**config.mk**
```make
export PLATFORM = ihp-sg13g2
export DESIGN_NAME = wdt_window_multi
export DESIGN_NICKNAME = d
export VERILOG_FILES = /design/src/rtl/wdt_pkg.sv /design/src/rtl/wdt_channel.sv /design/src/rtl/wdt_window_multi.sv
export SDC_FILE = /design/constraint.sdc
export NUM_CORES = 1
export LEC_CHECK = 0
export BUFFER_PORTS_ARGS = -buffer_cell sg13g2_buf_4
export CAP_MARGIN = 20
export CORE_MARGIN = 20
export CORE_UTILIZATION = 64
export DETAILED_ROUTE_END_ITERATION = 10
export PLACE_DENSITY_LB_ADDON = 0.12
export RECOVER_POWER = 25
export SETUP_SLACK_MARGIN = 0.4
export SLEW_MARGIN = 20
export SYNTH_ARGS = -nofsm -noshare
export SYNTH_HDL_FRONTEND = slang
export SYNTH_SLANG_ARGS = --single-unit
```
**constraint.sdc**
```tcl
create_clock -name clk -period 2.6 [get_ports clk]
set_input_delay 0.13 -clock clk [delete_from_list [all_inputs] [get_ports clk]]
set_output_delay 0.13 -clock clk [all_outputs]
set_load 0.05 [all_outputs]
```
**src/rtl/wdt_pkg.sv**
```systemverilog
// Shared types and helpers for the multi-channel windowed watchdog.
package wdt_pkg;

  // Per-channel watchdog state; encoding is visible on the debug state output.
  typedef enum logic [1:0] {
    ST_IDLE   = 2'd0,
    ST_CLOSED = 2'd1,
    ST_OPEN   = 2'd2,
    ST_FAULT  = 2'd3
  } wdt_state_t;

  // Bit positions inside the per-channel cause register.
  localparam int CAUSE_EARLY   = 0;
  localparam int CAUSE_TIMEOUT = 1;
  localparam int CAUSE_W       = 2;

  // Width of the channel-select field; never narrower than one bit.
  function automatic int ch_w(input int n);
    return (n > 1) ? $clog2(n) : 1;
  endfunction

endpackage

```
**src/rtl/wdt_channel.sv**
```systemverilog
// One watchdog channel: window FSM, cycle counter, stored bounds, sticky causes.
module wdt_channel
  import wdt_pkg::*;
#(
  parameter int CNT_W       = 16,
  parameter int WARN_MARGIN = 8
) (
  input  logic             clk_i,
  input  logic             rst_i,
  input  logic             en_i,
  input  logic             cfg_wr_i,
  input  logic [CNT_W-1:0] cfg_lo_i,
  input  logic [CNT_W-1:0] cfg_hi_i,
  input  logic             kick_i,
  input  logic             clr_i,
  output logic             armed_o,
  output logic             warn_o,
  output logic             fault_o,
  output logic             early_err_o,
  output logic             timeout_err_o,
  output logic             fault_set_o,
  output logic [1:0]       state_o
);

  wdt_state_t         state_q, state_d;
  logic [CNT_W-1:0]   cnt_q, cnt_d;
  logic [CNT_W-1:0]   lo_q, lo_d;
  logic [CNT_W-1:0]   hi_q, hi_d;
  logic [CAUSE_W-1:0] cause_q, cause_d;
  logic [CNT_W:0]     warn_cnt;

  // Next-state: accepted config write > clear > counting/kick (only while enabled).
  always_comb begin
    state_d = state_q;
    cnt_d   = cnt_q;
    lo_d    = lo_q;
    hi_d    = hi_q;
    cause_d = cause_q;
    if (cfg_wr_i) begin
      lo_d    = cfg_lo_i;
      hi_d    = cfg_hi_i;
      cnt_d   = '0;
      cause_d = '0;
      state_d = (cfg_lo_i == '0) ? ST_OPEN : ST_CLOSED;
    end else if (clr_i && (state_q != ST_IDLE)) begin
      state_d = ST_IDLE;
      cnt_d   = '0;
      cause_d = '0;
    end else if (en_i) begin
      case (state_q)
        ST_CLOSED: begin
          if (kick_i) begin
            state_d              = ST_FAULT;
            cause_d[CAUSE_EARLY] = 1'b1;
          end else begin
            cnt_d = cnt_q + 1'b1;
            if (cnt_d == lo_q) state_d = ST_OPEN;
          end
        end
        ST_OPEN: begin
          // A kick on the last window cycle still counts as a valid service.
          if (kick_i) begin
            cnt_d   = '0;
            state_d = (lo_q == '0) ? ST_OPEN : ST_CLOSED;
          end else if (cnt_q == hi_q - 1'b1) begin
            state_d                = ST_FAULT;
            cause_d[CAUSE_TIMEOUT] = 1'b1;
          end else begin
            cnt_d = cnt_q + 1'b1;
          end
        end
        default: ;
      endcase
    end
  end

  // State, counter, bounds and causes register.
  always_ff @(posedge clk_i) begin
    if (rst_i) begin
      state_q <= ST_IDLE;
      cnt_q   <= '0;
      lo_q    <= '0;
      hi_q    <= '0;
      cause_q <= '0;
    end else begin
      state_q <= state_d;
      cnt_q   <= cnt_d;
      lo_q    <= lo_d;
      hi_q    <= hi_d;
      cause_q <= cause_d;
    end
  end

  // Widened add avoids underflow when win_hi is smaller than the margin.
  assign warn_cnt      = {1'b0, cnt_q} + (CNT_W+1)'(WARN_MARGIN);
  assign warn_o        = (state_q == ST_OPEN) && (warn_cnt >= {1'b0, hi_q});
  assign armed_o       = (state_q == ST_CLOSED) || (state_q == ST_OPEN);
  assign fault_o       = (state_q == ST_FAULT);
  assign early_err_o   = cause_q[CAUSE_EARLY];
  assign timeout_err_o = cause_q[CAUSE_TIMEOUT];
  assign fault_set_o   = (state_d == ST_FAULT) && (state_q != ST_FAULT);
  assign state_o       = state_q;

endmodule

```
**src/rtl/wdt_window_multi.sv**
```systemverilog
// Multi-channel windowed watchdog: config decode, reject pulse, shared reset request.
module wdt_window_multi
  import wdt_pkg::*;
#(
  parameter int NUM_CH      = 4,
  parameter int CNT_W       = 16,
  parameter int WARN_MARGIN = 8,
  parameter int RST_LEN     = 16
) (
  input  logic                               clk,
  input  logic                               rst,
  input  logic                               en,
  input  logic                               cfg_we,
  input  logic [wdt_pkg::ch_w(NUM_CH)-1:0]   cfg_ch,
  input  logic [CNT_W-1:0]                   cfg_win_lo,
  input  logic [CNT_W-1:0]                   cfg_win_hi,
  output logic                               cfg_err,
  input  logic [NUM_CH-1:0]                  kick,
  input  logic [NUM_CH-1:0]                  clr,
  output logic [NUM_CH-1:0]                  armed,
  output logic [NUM_CH-1:0]                  warn,
  output logic [NUM_CH-1:0]                  fault,
  output logic [NUM_CH-1:0]                  early_err,
  output logic [NUM_CH-1:0]                  timeout_err,
  output logic                               sys_rst_req,
  output logic [2*NUM_CH-1:0]                dbg_state
);

  localparam int RCW = $clog2(RST_LEN + 1);

  logic [NUM_CH-1:0] ch_wr;
  logic [NUM_CH-1:0] fault_set;
  logic              ch_ok;
  logic              armed_sel;
  logic              cfg_accept;
  logic              cfg_err_q;
  logic [RCW-1:0]    rst_cnt_q;

  // Config strobe: cfg_we is a single-cycle request with no back-pressure; the
  // write either takes effect at that edge or is answered by a cfg_err pulse
  // on the following cycle. Bounds are locked while the target is armed.
  always_comb begin
    ch_ok     = int'(cfg_ch) < NUM_CH;
    armed_sel = 1'b0;
    for (int i = 0; i < NUM_CH; i++) begin
      if (int'(cfg_ch) == i) armed_sel = armed[i];
    end
    cfg_accept = cfg_we && ch_ok && !armed_sel && (cfg_win_lo < cfg_win_hi);
    ch_wr      = '0;
    for (int i = 0; i < NUM_CH; i++) begin
      if (cfg_accept && (int'(cfg_ch) == i)) ch_wr[i] = 1'b1;
    end
  end

  for (genvar i = 0; i < NUM_CH; i++) begin : g_ch
    wdt_channel #(
      .CNT_W       (CNT_W),
      .WARN_MARGIN (WARN_MARGIN)
    ) u_ch (
      .clk_i         (clk),
      .rst_i         (rst),
      .en_i          (en),
      .cfg_wr_i      (ch_wr[i]),
      .cfg_lo_i      (cfg_win_lo),
      .cfg_hi_i      (cfg_win_hi),
      .kick_i        (kick[i]),
      .clr_i         (clr[i]),
      .armed_o       (armed[i]),
      .warn_o        (warn[i]),
      .fault_o       (fault[i]),
      .early_err_o   (early_err[i]),
      .timeout_err_o (timeout_err[i]),
      .fault_set_o   (fault_set[i]),
      .state_o       (dbg_state[2*i +: 2])
    );
  end

  // Registered one-cycle reject pulse for writes that were not accepted.
  always_ff @(posedge clk) begin
    if (rst) cfg_err_q <= 1'b0;
    else     cfg_err_q <= cfg_we && !cfg_accept;
  end

  // Reset-request pulse counter; any channel entering FAULT reloads it fully,
  // so the request rises on the same edge the fault flag does.
  always_ff @(posedge clk) begin
    if (rst)                  rst_cnt_q <= '0;
    else if (|fault_set)      rst_cnt_q <= RCW'(RST_LEN);
    else if (rst_cnt_q != '0) rst_cnt_q <= rst_cnt_q - 1'b1;
  end

  assign cfg_err     = cfg_err_q;
  assign sys_rst_req = (rst_cnt_q != '0);

endmodule

```
---- Word level (Yosys, flattened, before mapping) ----
Index checks and enable logic that the tools add are counted.
storage, ports and cells
  output and inout port bits .............. 30
  bits in registers ....................... 214
  bits of input ports ..................... 46
  word-level logic and storage cells ...... 210
cells by class
  bitwise gates (word level) .............. 4
  muxes and demuxes ....................... 63
  reduce and logical (&&, ||, !) cells .... 59
  add/sub/neg operators ................... 13
  order comparisons ....................... 5
  equal/unequal tests ..................... 39
operators with widths
  cell                   number
  $mux 16                12
  $eq 16x16->1           8
  $pmux 16 s2            4
  $logic_not 16->1       5
  $add 16x4->17 const B  4
  $ge 17x16->1           4
  $mux 2                 33
  $add 16x1->16 const B  4
  $sub 16x1->16 const B  4
  $reduce_and 4->1       8
  $eq 2x2->1 const B     14
  $logic_and 1x1->1      19
  $reduce_bool 2->1      9
  $lt 16x16->1           1
  $ne 2x2->1 const B     8
  $pmux 2 s2             4
  $ne 3x3->1 const B     4
  $reduce_and 3->1       4
  $reduce_or 3->1        4
  $eq 2x1->1 const B     5
  $mux 5                 2
  $mux 1                 8
  $reduce_bool 5->1      1
  $reduce_or 5->1        1
  6 further kinds        13

---- Logic depth before layout (Yosys ltp) ----
Gate-level depths: netlist of run 1.
  depth in word-level cells ............... 16
  gate-level depth with buffers ........... 15
  depth with buffers taken out ............ 10

---- Cells and area by module ----
Synthesis of run 1 repeated with hierarchy kept, for this count alone.
second synthesis, totals
  cells, all modules ...................... 2485
  area total of the unflattened synthesis .. 33839.1 um^2
modules (own cells, without submodules)
  module            instances  cells an instance  sequential area each (um^2)  area each (um^2)
  wdt_channel       4          599                2547.4                       8182.6
  wdt_window_multi  1          89                 293.9                        1108.5

---- Worst setup path before layout of run 1 ----
OpenSTA, ideal clock, no wires.
  path kind ............................... register -> register
  start point ............................. reg g_ch[0].u_ch.state_q[0]
  end point ............................... reg rst_cnt_q[2]
  clock period less this slack ............ 1988 ps
  data arrival time ....................... 1854 ps
  required time ........................... 2466 ps
  library setup time ...................... 134 ps
  stages on the path, launching flop included .. 16
  buffers on the path ..................... 5
  setup slack ............................. 612 ps
  cells stage by stage .................... dfrbpq_1 -> buf_2 -> nand2b_1 -> buf_2 -> and2_1 -> mux4_1 -> nand3_1 -> a21o_1 -> buf_2 -> nor4_1 -> buf_4 -> a221oi_1 -> a22oi_1 -> nand3_1 -> buf_4 -> nor4_2
between the ends
  cells in the longest elaborated chain, start to end .. 15
  elaborated cells on any way between the ends .. 41
  those cells by class .................... eq/ne: 7; mux: 19; reduce/logical: 15
ends and longest elaborated chain
  item                                      RTL line                              source
  from (decl)                               wdt_channel.sv:25                     wdt_state_t state_q, state_d;
  from (signal assigned)                    wdt_channel.sv:86                     state_q <= state_d;
  $eq 2x1->1 or $eq 2x2->1 (tied branches)  wdt_channel.sv:50, wdt_channel.sv:97
  $logic_or 1x1->1                          wdt_channel.sv:97                     assign armed_o = (state_q == ST_CLOSED) || (state_q == ST_OPEN);
  $mux 1 (4 in series)                      wdt_window_multi.sv:46                if (int'(cfg_ch) == i) armed_sel = armed[i];
  $logic_not 1->1                           wdt_window_multi.sv:48                cfg_accept = cfg_we && ch_ok && !armed_sel && (cfg_win_lo < cfg_win_hi);
  $logic_and 1x1->1 (2 in series)           wdt_window_multi.sv:48
  $logic_and 1x1->1                         wdt_window_multi.sv:51                if (cfg_accept && (int'(cfg_ch) == i)) ch_wr[i] = 1'b1;
  $mux 1                                    wdt_window_multi.sv:51
  $mux 2                                    wdt_channel.sv:39                     if (cfg_wr_i) begin
  $eq 2x2->1                                wdt_channel.sv:101                    assign fault_set_o = (state_d == ST_FAULT) && (state_q != ST_FAULT);
  $logic_and 1x1->1                         wdt_channel.sv:101
  $reduce_or 5->1 (no line) *               --
  to (signal assigned)                      wdt_window_multi.sv:88                else if (|fault_set) rst_cnt_q <= RCW'(RST_LEN);
  to (signal assigned)                      wdt_window_multi.sv:89                else if (rst_cnt_q != '0) rst_cnt_q <= rst_cnt_q - 1'b1;
  to (decl)                                 wdt_window_multi.sv:37                logic [RCW-1:0] rst_cnt_q;
Mark *: on every way between the ends. The rest lies on a longest branch, timed or not.
A chain may end at the register's enable or synchronous reset.

---- Final worst setup path of run 1 ----
  start point ............................. reg g_ch[2].u_ch.state_q[1]
  end point ............................... reg g_ch[2].u_ch.hi_q[7]
between the ends
  cells in the longest elaborated chain, start to end .. 9
  elaborated cells on any way between the ends .. 10
  those cells by class .................... eq/ne: 2; mux: 3; reduce/logical: 5
ends and longest elaborated chain
  item                                      RTL line                source
  from (decl)                               wdt_channel.sv:25
  from (signal assigned)                    wdt_channel.sv:86
  $eq 2x1->1 or $eq 2x2->1 (tied branches)  wdt_channel.sv:97
  $logic_or 1x1->1 *                        wdt_channel.sv:97
  $mux 1 * (2 in series)                    wdt_window_multi.sv:46
  $logic_not 1->1 *                         wdt_window_multi.sv:48
  $logic_and 1x1->1 * (2 in series)         wdt_window_multi.sv:48
  $logic_and 1x1->1 *                       wdt_window_multi.sv:51
  $mux 1 *                                  wdt_window_multi.sv:51
  to (signal assigned)                      wdt_channel.sv:89       hi_q <= hi_d;
  to (decl)                                 wdt_channel.sv:28       logic [CNT_W-1:0] hi_q, hi_d;
Marked as above.

==> results of run 1 <==
==> registers in the layout, summed over array words and instances (netlist names) <==
name	cells
rst_cnt_q	5
g_ch.u_ch.cnt_q	64
g_ch.u_ch.state_o	8
g_ch.u_ch.cause_q	8
cfg_err	1
g_ch.u_ch.lo_q	64
g_ch.u_ch.hi_q	64
==> timing repair <==
item,CTS,global route
hold buffers,1,0
endpoints found under the setup margin,90,105
pin swaps,22,80
hold endpoints to repair,4,0
gates resized for setup,49,109
setup buffers,30,95
==> how the worst min path moves through the flow <==
stage | startpoint | to | slack [ps] | cells after the start
floorplan | g_ch[0].u_ch.cause_q[1] | g_ch[0].u_ch.cause_q[1] | 270 | 2
global placement | g_ch[3].u_ch.cause_q[0] | g_ch[3].u_ch.cause_q[0] | 290 | 2
detailed placement | g_ch[1].u_ch.cause_q[0] | g_ch[1].u_ch.cause_q[0] | 290 | 2
CTS | cfg_win_lo[1] | g_ch[3].u_ch.lo_q[1] | 7 | 3
global route | cfg_win_lo[8] | g_ch[3].u_ch.lo_q[8] | 9 | 3
finish | cfg_win_lo[8] | g_ch[3].u_ch.lo_q[8] | 30 | 3
==> per-layer routing <==
| layer | share of wire (%) | wire length [µm] | track usage [%] |
|---|---|---|---|
| Metal2 | 50 | 36200 | 32.7 |
| Metal5 | 0.37 | 272 | 0.0793 |
| Metal4 | 8.0 | 5820 | 1.16 |
| Metal3 | 42 | 30500 | 19.7 |
==> cell families (layout without fill, tap and decap cells) <==
group                     after synthesis  count (layout)  share of synthesized area (%)
buffers and inverters                 450             514                           11.1
other                                   1             214                         0.0225
and+or+nand+nor                      1098            1098                           31.4
muxes                                  65              65                           3.72
AOI/OAI and AO/OA                     489             489                           14.7
DFF                                   214             214                           32.5
xor gates and xnor gates              147             147                           6.61
==> worst register-to-register path, stage delays in order, from the launching register on <==
cell	delay [ps]
dfrbpq_1	240
buf_1	170
nor2b_1	70
nor2_1	150
mux4_1	230
nand3_1	90
a21o_1	180
nor4_2	200
inv_1	190
buf_1	160
buf_1	140
buf_1	150
nand2_1	80
a21oi_1	80
==> Yosys cell counts, drive strengths merged <==
cell type	instances	share of area [%]
mux4	1	0.12
or3	19	0.75
or4	18	0.81
or2	23	0.65
a221oi	30	1.3
a21oi	250	7.0
xor2	35	1.6
dfrbpq	214	32
inv	92	1.6
and3	15	0.59
xnor2	112	5.0
nor3	82	2.4
and2	64	1.8
nor2	211	4.8
nand3b	31	1.2
tiehi	1	0.022
a21o	21	0.83
buf	358	9.5
nand2b	96	2.7
mux2	64	3.6
nor2b	119	3.3
nor4	71	2.9
o21ai	157	4.4
nand3	81	2.3
nand2	183	4.1
a22oi	31	1.0
and4	15	0.67
nand4	70	2.4
==> metrics by stage <==
| step | cells | instance area, µm² |
|---|---|---|
| 6_report | 2741 | 36200 |
| 5_1_grt | 2741 | 36200 |
| 4_1_cts | 2646 | 35100 |
| 3_5_place_dp | 2581 | 33200 |
| 3_3_place_gp | 2581 | 33200 |
| 2_1_floorplan | 2677 | 33800 |
==> layout make-up <==
type	instances	share of cell area (%)
Timing Repair Buffer	388	9.94
Tie cell	214	4.29
Inverter	92	1.38
Clock buffer	33	3.84
Multi-Input combinational cell	1799	51.4
Clock inverter	1	0.0201
Sequential cell	214	29.1
==> power by group through the flow <==
stage	combinational (W)	clock, W	sequential (W)
floorplan	0.000668	0	0.00463
global placement	0.000810	0	0.00468
detailed placement	0.000830	0	0.00468
CTS	0.000848	0.00268	0.00464
global route	0.000962	0.00281	0.00465
finish	0.000887	0.00267	0.00465
==> metrics.txt, run 1 <==
diode count=0; worst skew pair latency=320 ps; Peak VDD IR=5.05 mV; Bufs on Longest Clock Path=3; final setup margin=321 ps; commonest non-fill, non-tap cell in the layout=buf_1; Initial Util=65.7%; clk sink count=214; antenna viol nets, final=0; total of max-cap violations=0; Root Driver=buf_8; Detailed Routing Iterations Pass 1=5; commonest cells after routing, fill and taps aside=260 x buf_1, 242 x a21oi_1, 214 x tiehi; Die Wd=265 µm; Rel. slew slack=78.6%; Overflow after GRT=0; vias in the first global route=16400; port bufs=75; Fin. Hold Viols=0; clk slew on worst S/H paths=30 ps; switching share of power=19.1%; largest net degree at the start of global routing=9; total global-route track usage=13.0%; flip-flop and latch area=10500 µm²; sequential fraction of the synthesis area=32.5%; Overall Power=0.00821 W; Fillers=2326; TritonCTS clock tree=built; Hold WC Path Type=input pin to register; core region area=49100 µm²; Synth Instances=2464; crit-path cells=buf_1, nor2b_1, nor2_1, mux4_1, nand3_1, a21o_1, nor4_2, inv_1, buf_1, buf_1, buf_1, nand2_1, a21oi_1; Cell Int Power=0.00664 W; layout net count=2787; Mean Syn Cell Area=13.1 µm²; CP required=2790 ps; Netlist cell types=36; WP depth=13; initial antenna violation count=0; RSZ-0062 raised after global routing=yes; clk_skew=15.5 ps; Routed WL=72900 µm; reg2reg end=g_ch[2].u_ch.hi_q[7]; post-layout min period=2280 ps; worst-path maximum fanout=7; DIE AREA=70000 µm²; Finished Core Util=73.6%; f_max=0.439 GHz; Worst path most repeated cell=buf_1; final setup fails=0; DR vias=17900; crit path to=g_ch[2].u_ch.hi_q[7]; Slew Limit Fails=0; Initial DRC Count=1236; Clock Power Share=32.6%; Sw Pwr=0.00157 W; CP Class=register to register; Placer Congestion=0.527; mean routed wirelength per cell=26.6 µm; Worst Max-Slew Pin Slew=536 ps; Comb power frac=10.8%; Detailed Place HPWL=55600 µm; CP Buf/Inv Count=5; Well Taps=0; layout cell share with drive strength beyond 1=10.1%; Top delay family on crit path=buffers and inverters; Vert. Die Dim=265 µm; CP max-delay cell=dfrbpq_1; Vias/cell=6.53; total CTS buffers=32; Worst Setup Slack post-DPL=255 ps; H-tree levels=2; Worst Path Arrival=2470 ps; CP endpoint kind=register; hold_ws=29.4 ps; area delta synth->final=12.1%; outcome=finished, final reports clean; CP Launch Type=register; Ys Warns=1; # rows=58; fin crit share=87.6%; number of I/O pins=76; wire length of the first global-routing pass=109000 µm; reg2reg setup slack=320 ps; #FFs+latches synth=214; max-fanout violation count=0; Leakage=998 nW; max incr delay on CP=240 ps; Crit Reg-Reg Startpoint=g_ch[2].u_ch.state_o[1]; post-synthesis cell area=32300 µm²; CP Launch Point=g_ch[2].u_ch.state_o[1]; area of the multi-input gates=18600 µm²; pwr/cell area=227 nW/µm²; reg2reg path depth=13; Setup Total Neg Slack=0 ps; DRC viols=0; sequential power share=56.6%
Power figures use the tool's default switching activity.
==> run 2: changes to the inputs <==
--- a/config.mk
+++ b/config.mk
@@ -8,11 +8,12 @@
 export BUFFER_PORTS_ARGS = -buffer_cell sg13g2_buf_4
 export CAP_MARGIN = 20
 export CORE_MARGIN = 20
-export CORE_UTILIZATION = 64
+export CORE_UTILIZATION = 61
 export DETAILED_ROUTE_END_ITERATION = 10
 export PLACE_DENSITY_LB_ADDON = 0.12
 export RECOVER_POWER = 25
 export SETUP_SLACK_MARGIN = 0.4
+export SKIP_LAST_GASP = 1
 export SLEW_MARGIN = 20
 export SYNTH_ARGS = -nofsm -noshare
 export SYNTH_HDL_FRONTEND = slang
==> metrics.txt, run 2 (synthesis results as in run 1) <==
outcome=finished, final reports clean (unchanged); Overflow after GRT=0 (unchanged); Peak VDD IR=7.24 mV (was 5.05 mV); Metal4 WL=4470 µm (was 5820 µm); commonest cells after routing, fill and taps aside=245 x a21oi_1, 244 x buf_1, 214 x tiehi (was 260 x buf_1, 242 x a21oi_1, 214 x tiehi); max-fanout violation count=0 (unchanged); # rows=60 (was 58); commonest non-fill, non-tap cell in the layout=a21oi_1 (was buf_1); post-layout min period=2310 ps (was 2280 ps); Crit Reg-Reg Startpoint=g_ch[3].u_ch.cnt_q[10] (was g_ch[2].u_ch.state_o[1]); TritonCTS clock tree=built (unchanged); Top delay family on crit path=simple AND/OR/NAND/NOR gates (was buffers and inverters); CP Launch Point=g_ch[3].u_ch.cnt_q[10] (was g_ch[2].u_ch.state_o[1]); CP endpoint kind=register (unchanged); Vias/cell=6.39 (was 6.53); worst skew pair latency=310 ps (was 320 ps); diode count=0 (unchanged); H-tree levels=2 (unchanged); Fin. Hold Viols=0 (unchanged); Fillers=2682 (was 2326); Vert. Die Dim=270 µm (was 265 µm); Placer Congestion=0.521 (was 0.527); CP Class=register to register (unchanged); DIE AREA=72900 µm² (was 70000 µm²); Routed WL=70600 µm (was 72900 µm); total of max-cap violations=0 (unchanged); total global-route track usage=12.3% (was 13.0%); layout net count=2753 (was 2787); Regs by FF count=g_ch.u_ch.cnt_q x64, g_ch.u_ch.hi_q x64, g_ch.u_ch.lo_q x64 (unchanged); Initial Util=62.0% (was 65.7%); fin crit share=88.9% (was 87.6%); CP Buf/Inv Count=2 (was 5); DR vias=17300 (was 17900); Overall Power=0.00818 W (was 0.00821 W); Rel. slew slack=82.8% (was 78.6%); Slew Limit Fails=0 (unchanged); Worst Max-Slew Pin Slew=430 ps (was 536 ps); number of I/O pins=76 (unchanged); clk_skew=11.1 ps (was 15.5 ps); mean routed wirelength per cell=26.1 µm (was 26.6 µm); Hold Path Origin=en (was cfg_win_lo[8]); clk slew on worst S/H paths=30 ps (about the same); max incr delay on CP=420 ps (was 240 ps); Setup Total Neg Slack=0 ps (unchanged); DRC viols=0 (unchanged); flip-flop and latch area=10500 µm² (about the same); final setup fails=0 (unchanged); final cell count without fillers=2707 (was 2741); port bufs=75 (unchanged); Leakage=1180 nW (was 998 nW); Finished Core Util=68.4% (was 73.6%); Root Driver=buf_8 (unchanged); Detailed Place HPWL=55200 µm (was 55600 µm); DRT Metal2 WL=35400 µm (was 36200 µm); CP required=2770 ps (was 2790 ps); wire length of the first global-routing pass=109000 µm (about the same); total CTS buffers=32 (unchanged); CP max-delay cell=nor4_1 (was dfrbpq_1); CP Launch Type=register (unchanged); worst-path maximum fanout=8 (was 7); crit-path cells=nand2_1, nor4_1, nand3_1, buf_4, mux2_1, a22oi_1, or4_1, a21oi_1, nand4_1, nand3_1, buf_4, nor4_2 (was buf_1, nor2b_1, nor2_1, mux4_1, nand3_1, a21o_1, nor4_2, inv_1, buf_1, buf_1, buf_1, nand2_1, a21oi_1); area delta synth->final=10.3% (was 12.1%); layout cell share with drive strength beyond 1=8.46% (was 10.1%); clk sink count=214 (unchanged); core region area=52000 µm² (was 49100 µm²); Die Wd=270 µm (was 265 µm); vias in the first global route=16200 (was 16400); RSZ-0062 raised after global routing=yes (unchanged); Initial DRC Count=1169 (was 1236); largest net degree at the start of global routing=9 (unchanged); area of the multi-input gates=18500 µm² (was 18600 µm²); Placed Instances=2582 (was 2581); Detailed Routing Iterations Pass 1=4 (was 5); f_max=0.432 GHz (was 0.439 GHz); Bufs on Longest Clock Path=3 (unchanged); antenna viol nets, final=0 (unchanged); pwr/cell area=230 nW/µm² (was 227 nW/µm²); Well Taps=0 (unchanged); Worst Path Arrival=2480 ps (was 2470 ps); Hold WC Path Type=input pin to register (unchanged); initial antenna violation count=0 (unchanged); Metal3 wire len=30600 µm (was 30500 µm)
==> run 2: per-layer routing <==
layer | up-vias | share of wire, % | global-route usage, %
Metal5 | - | 0.17 | 0
Metal4 | 19 | 6.3 | 0.740
Metal3 | 705 | 43 | 19.2
Metal2 | 7864 | 50 | 30.6
Metal1 | 8723 | - | -
==> run 2: cell type report <==
class / count / area share, %
timing repair buffer: 354 / 8.97
sequential: 214 / 29.5
multi-input combinational: 1799 / 51.8
clock buffer: 33 / 3.90
inverter: 92 / 1.41
clock inverter: 1 / 0.0204
tie: 214 / 4.36
==> run 2: final timing paths <==
check                            endpoint  slack [ps]  depth (start not counted)
setup / recovery             rst_cnt_q[2]         290                         12
hold / removal    g_ch[3].u_ch.cause_q[0]          30                          3
setup reg to reg             rst_cnt_q[2]         290                         12
hold reg to reg   g_ch[0].u_ch.cause_q[1]         290                          2
==> run 2: timing repair <==
action | in CTS | in global routing
hold buffers | 1 | 0
endpoints found under the hold margin | 2 | 0
endpoints found under the setup margin | 78 | 131
pin swaps | 14 | 37
setup buffers | 35 | 55
resized for setup | 35 | 81
==> run 2: worst register-to-register path, delay by kind of cell, from the launching register on <==
kind	cells	stage delay (ps)
and+or+nand+nor	7	1320
DFF	1	290
buffers and inverters	2	240
AOI/OAI and AO/OA	2	190
muxes	1	130
==> run 2: power by group <==
group	switching, W	internal [W]
Clock	0.000969	0.00170
Sequential	0.0000696	0.00457
Combinational	0.000517	0.000347
Total	0.00156	0.00662
==> run 2: per-stage QoR <==
stage | instance area (µm²) | hold slack (ps) | setup WS, ps
2_1_floorplan | 33800 | 266 | 612
3_3_place_gp | 33200 | 282 | 186
3_5_place_dp | 33200 | 286 | 125
4_1_cts | 35100 | 12.6 | 317
5_1_grt | 35600 | 8.11 | 160
6_report | 35600 | 34.5 | 287
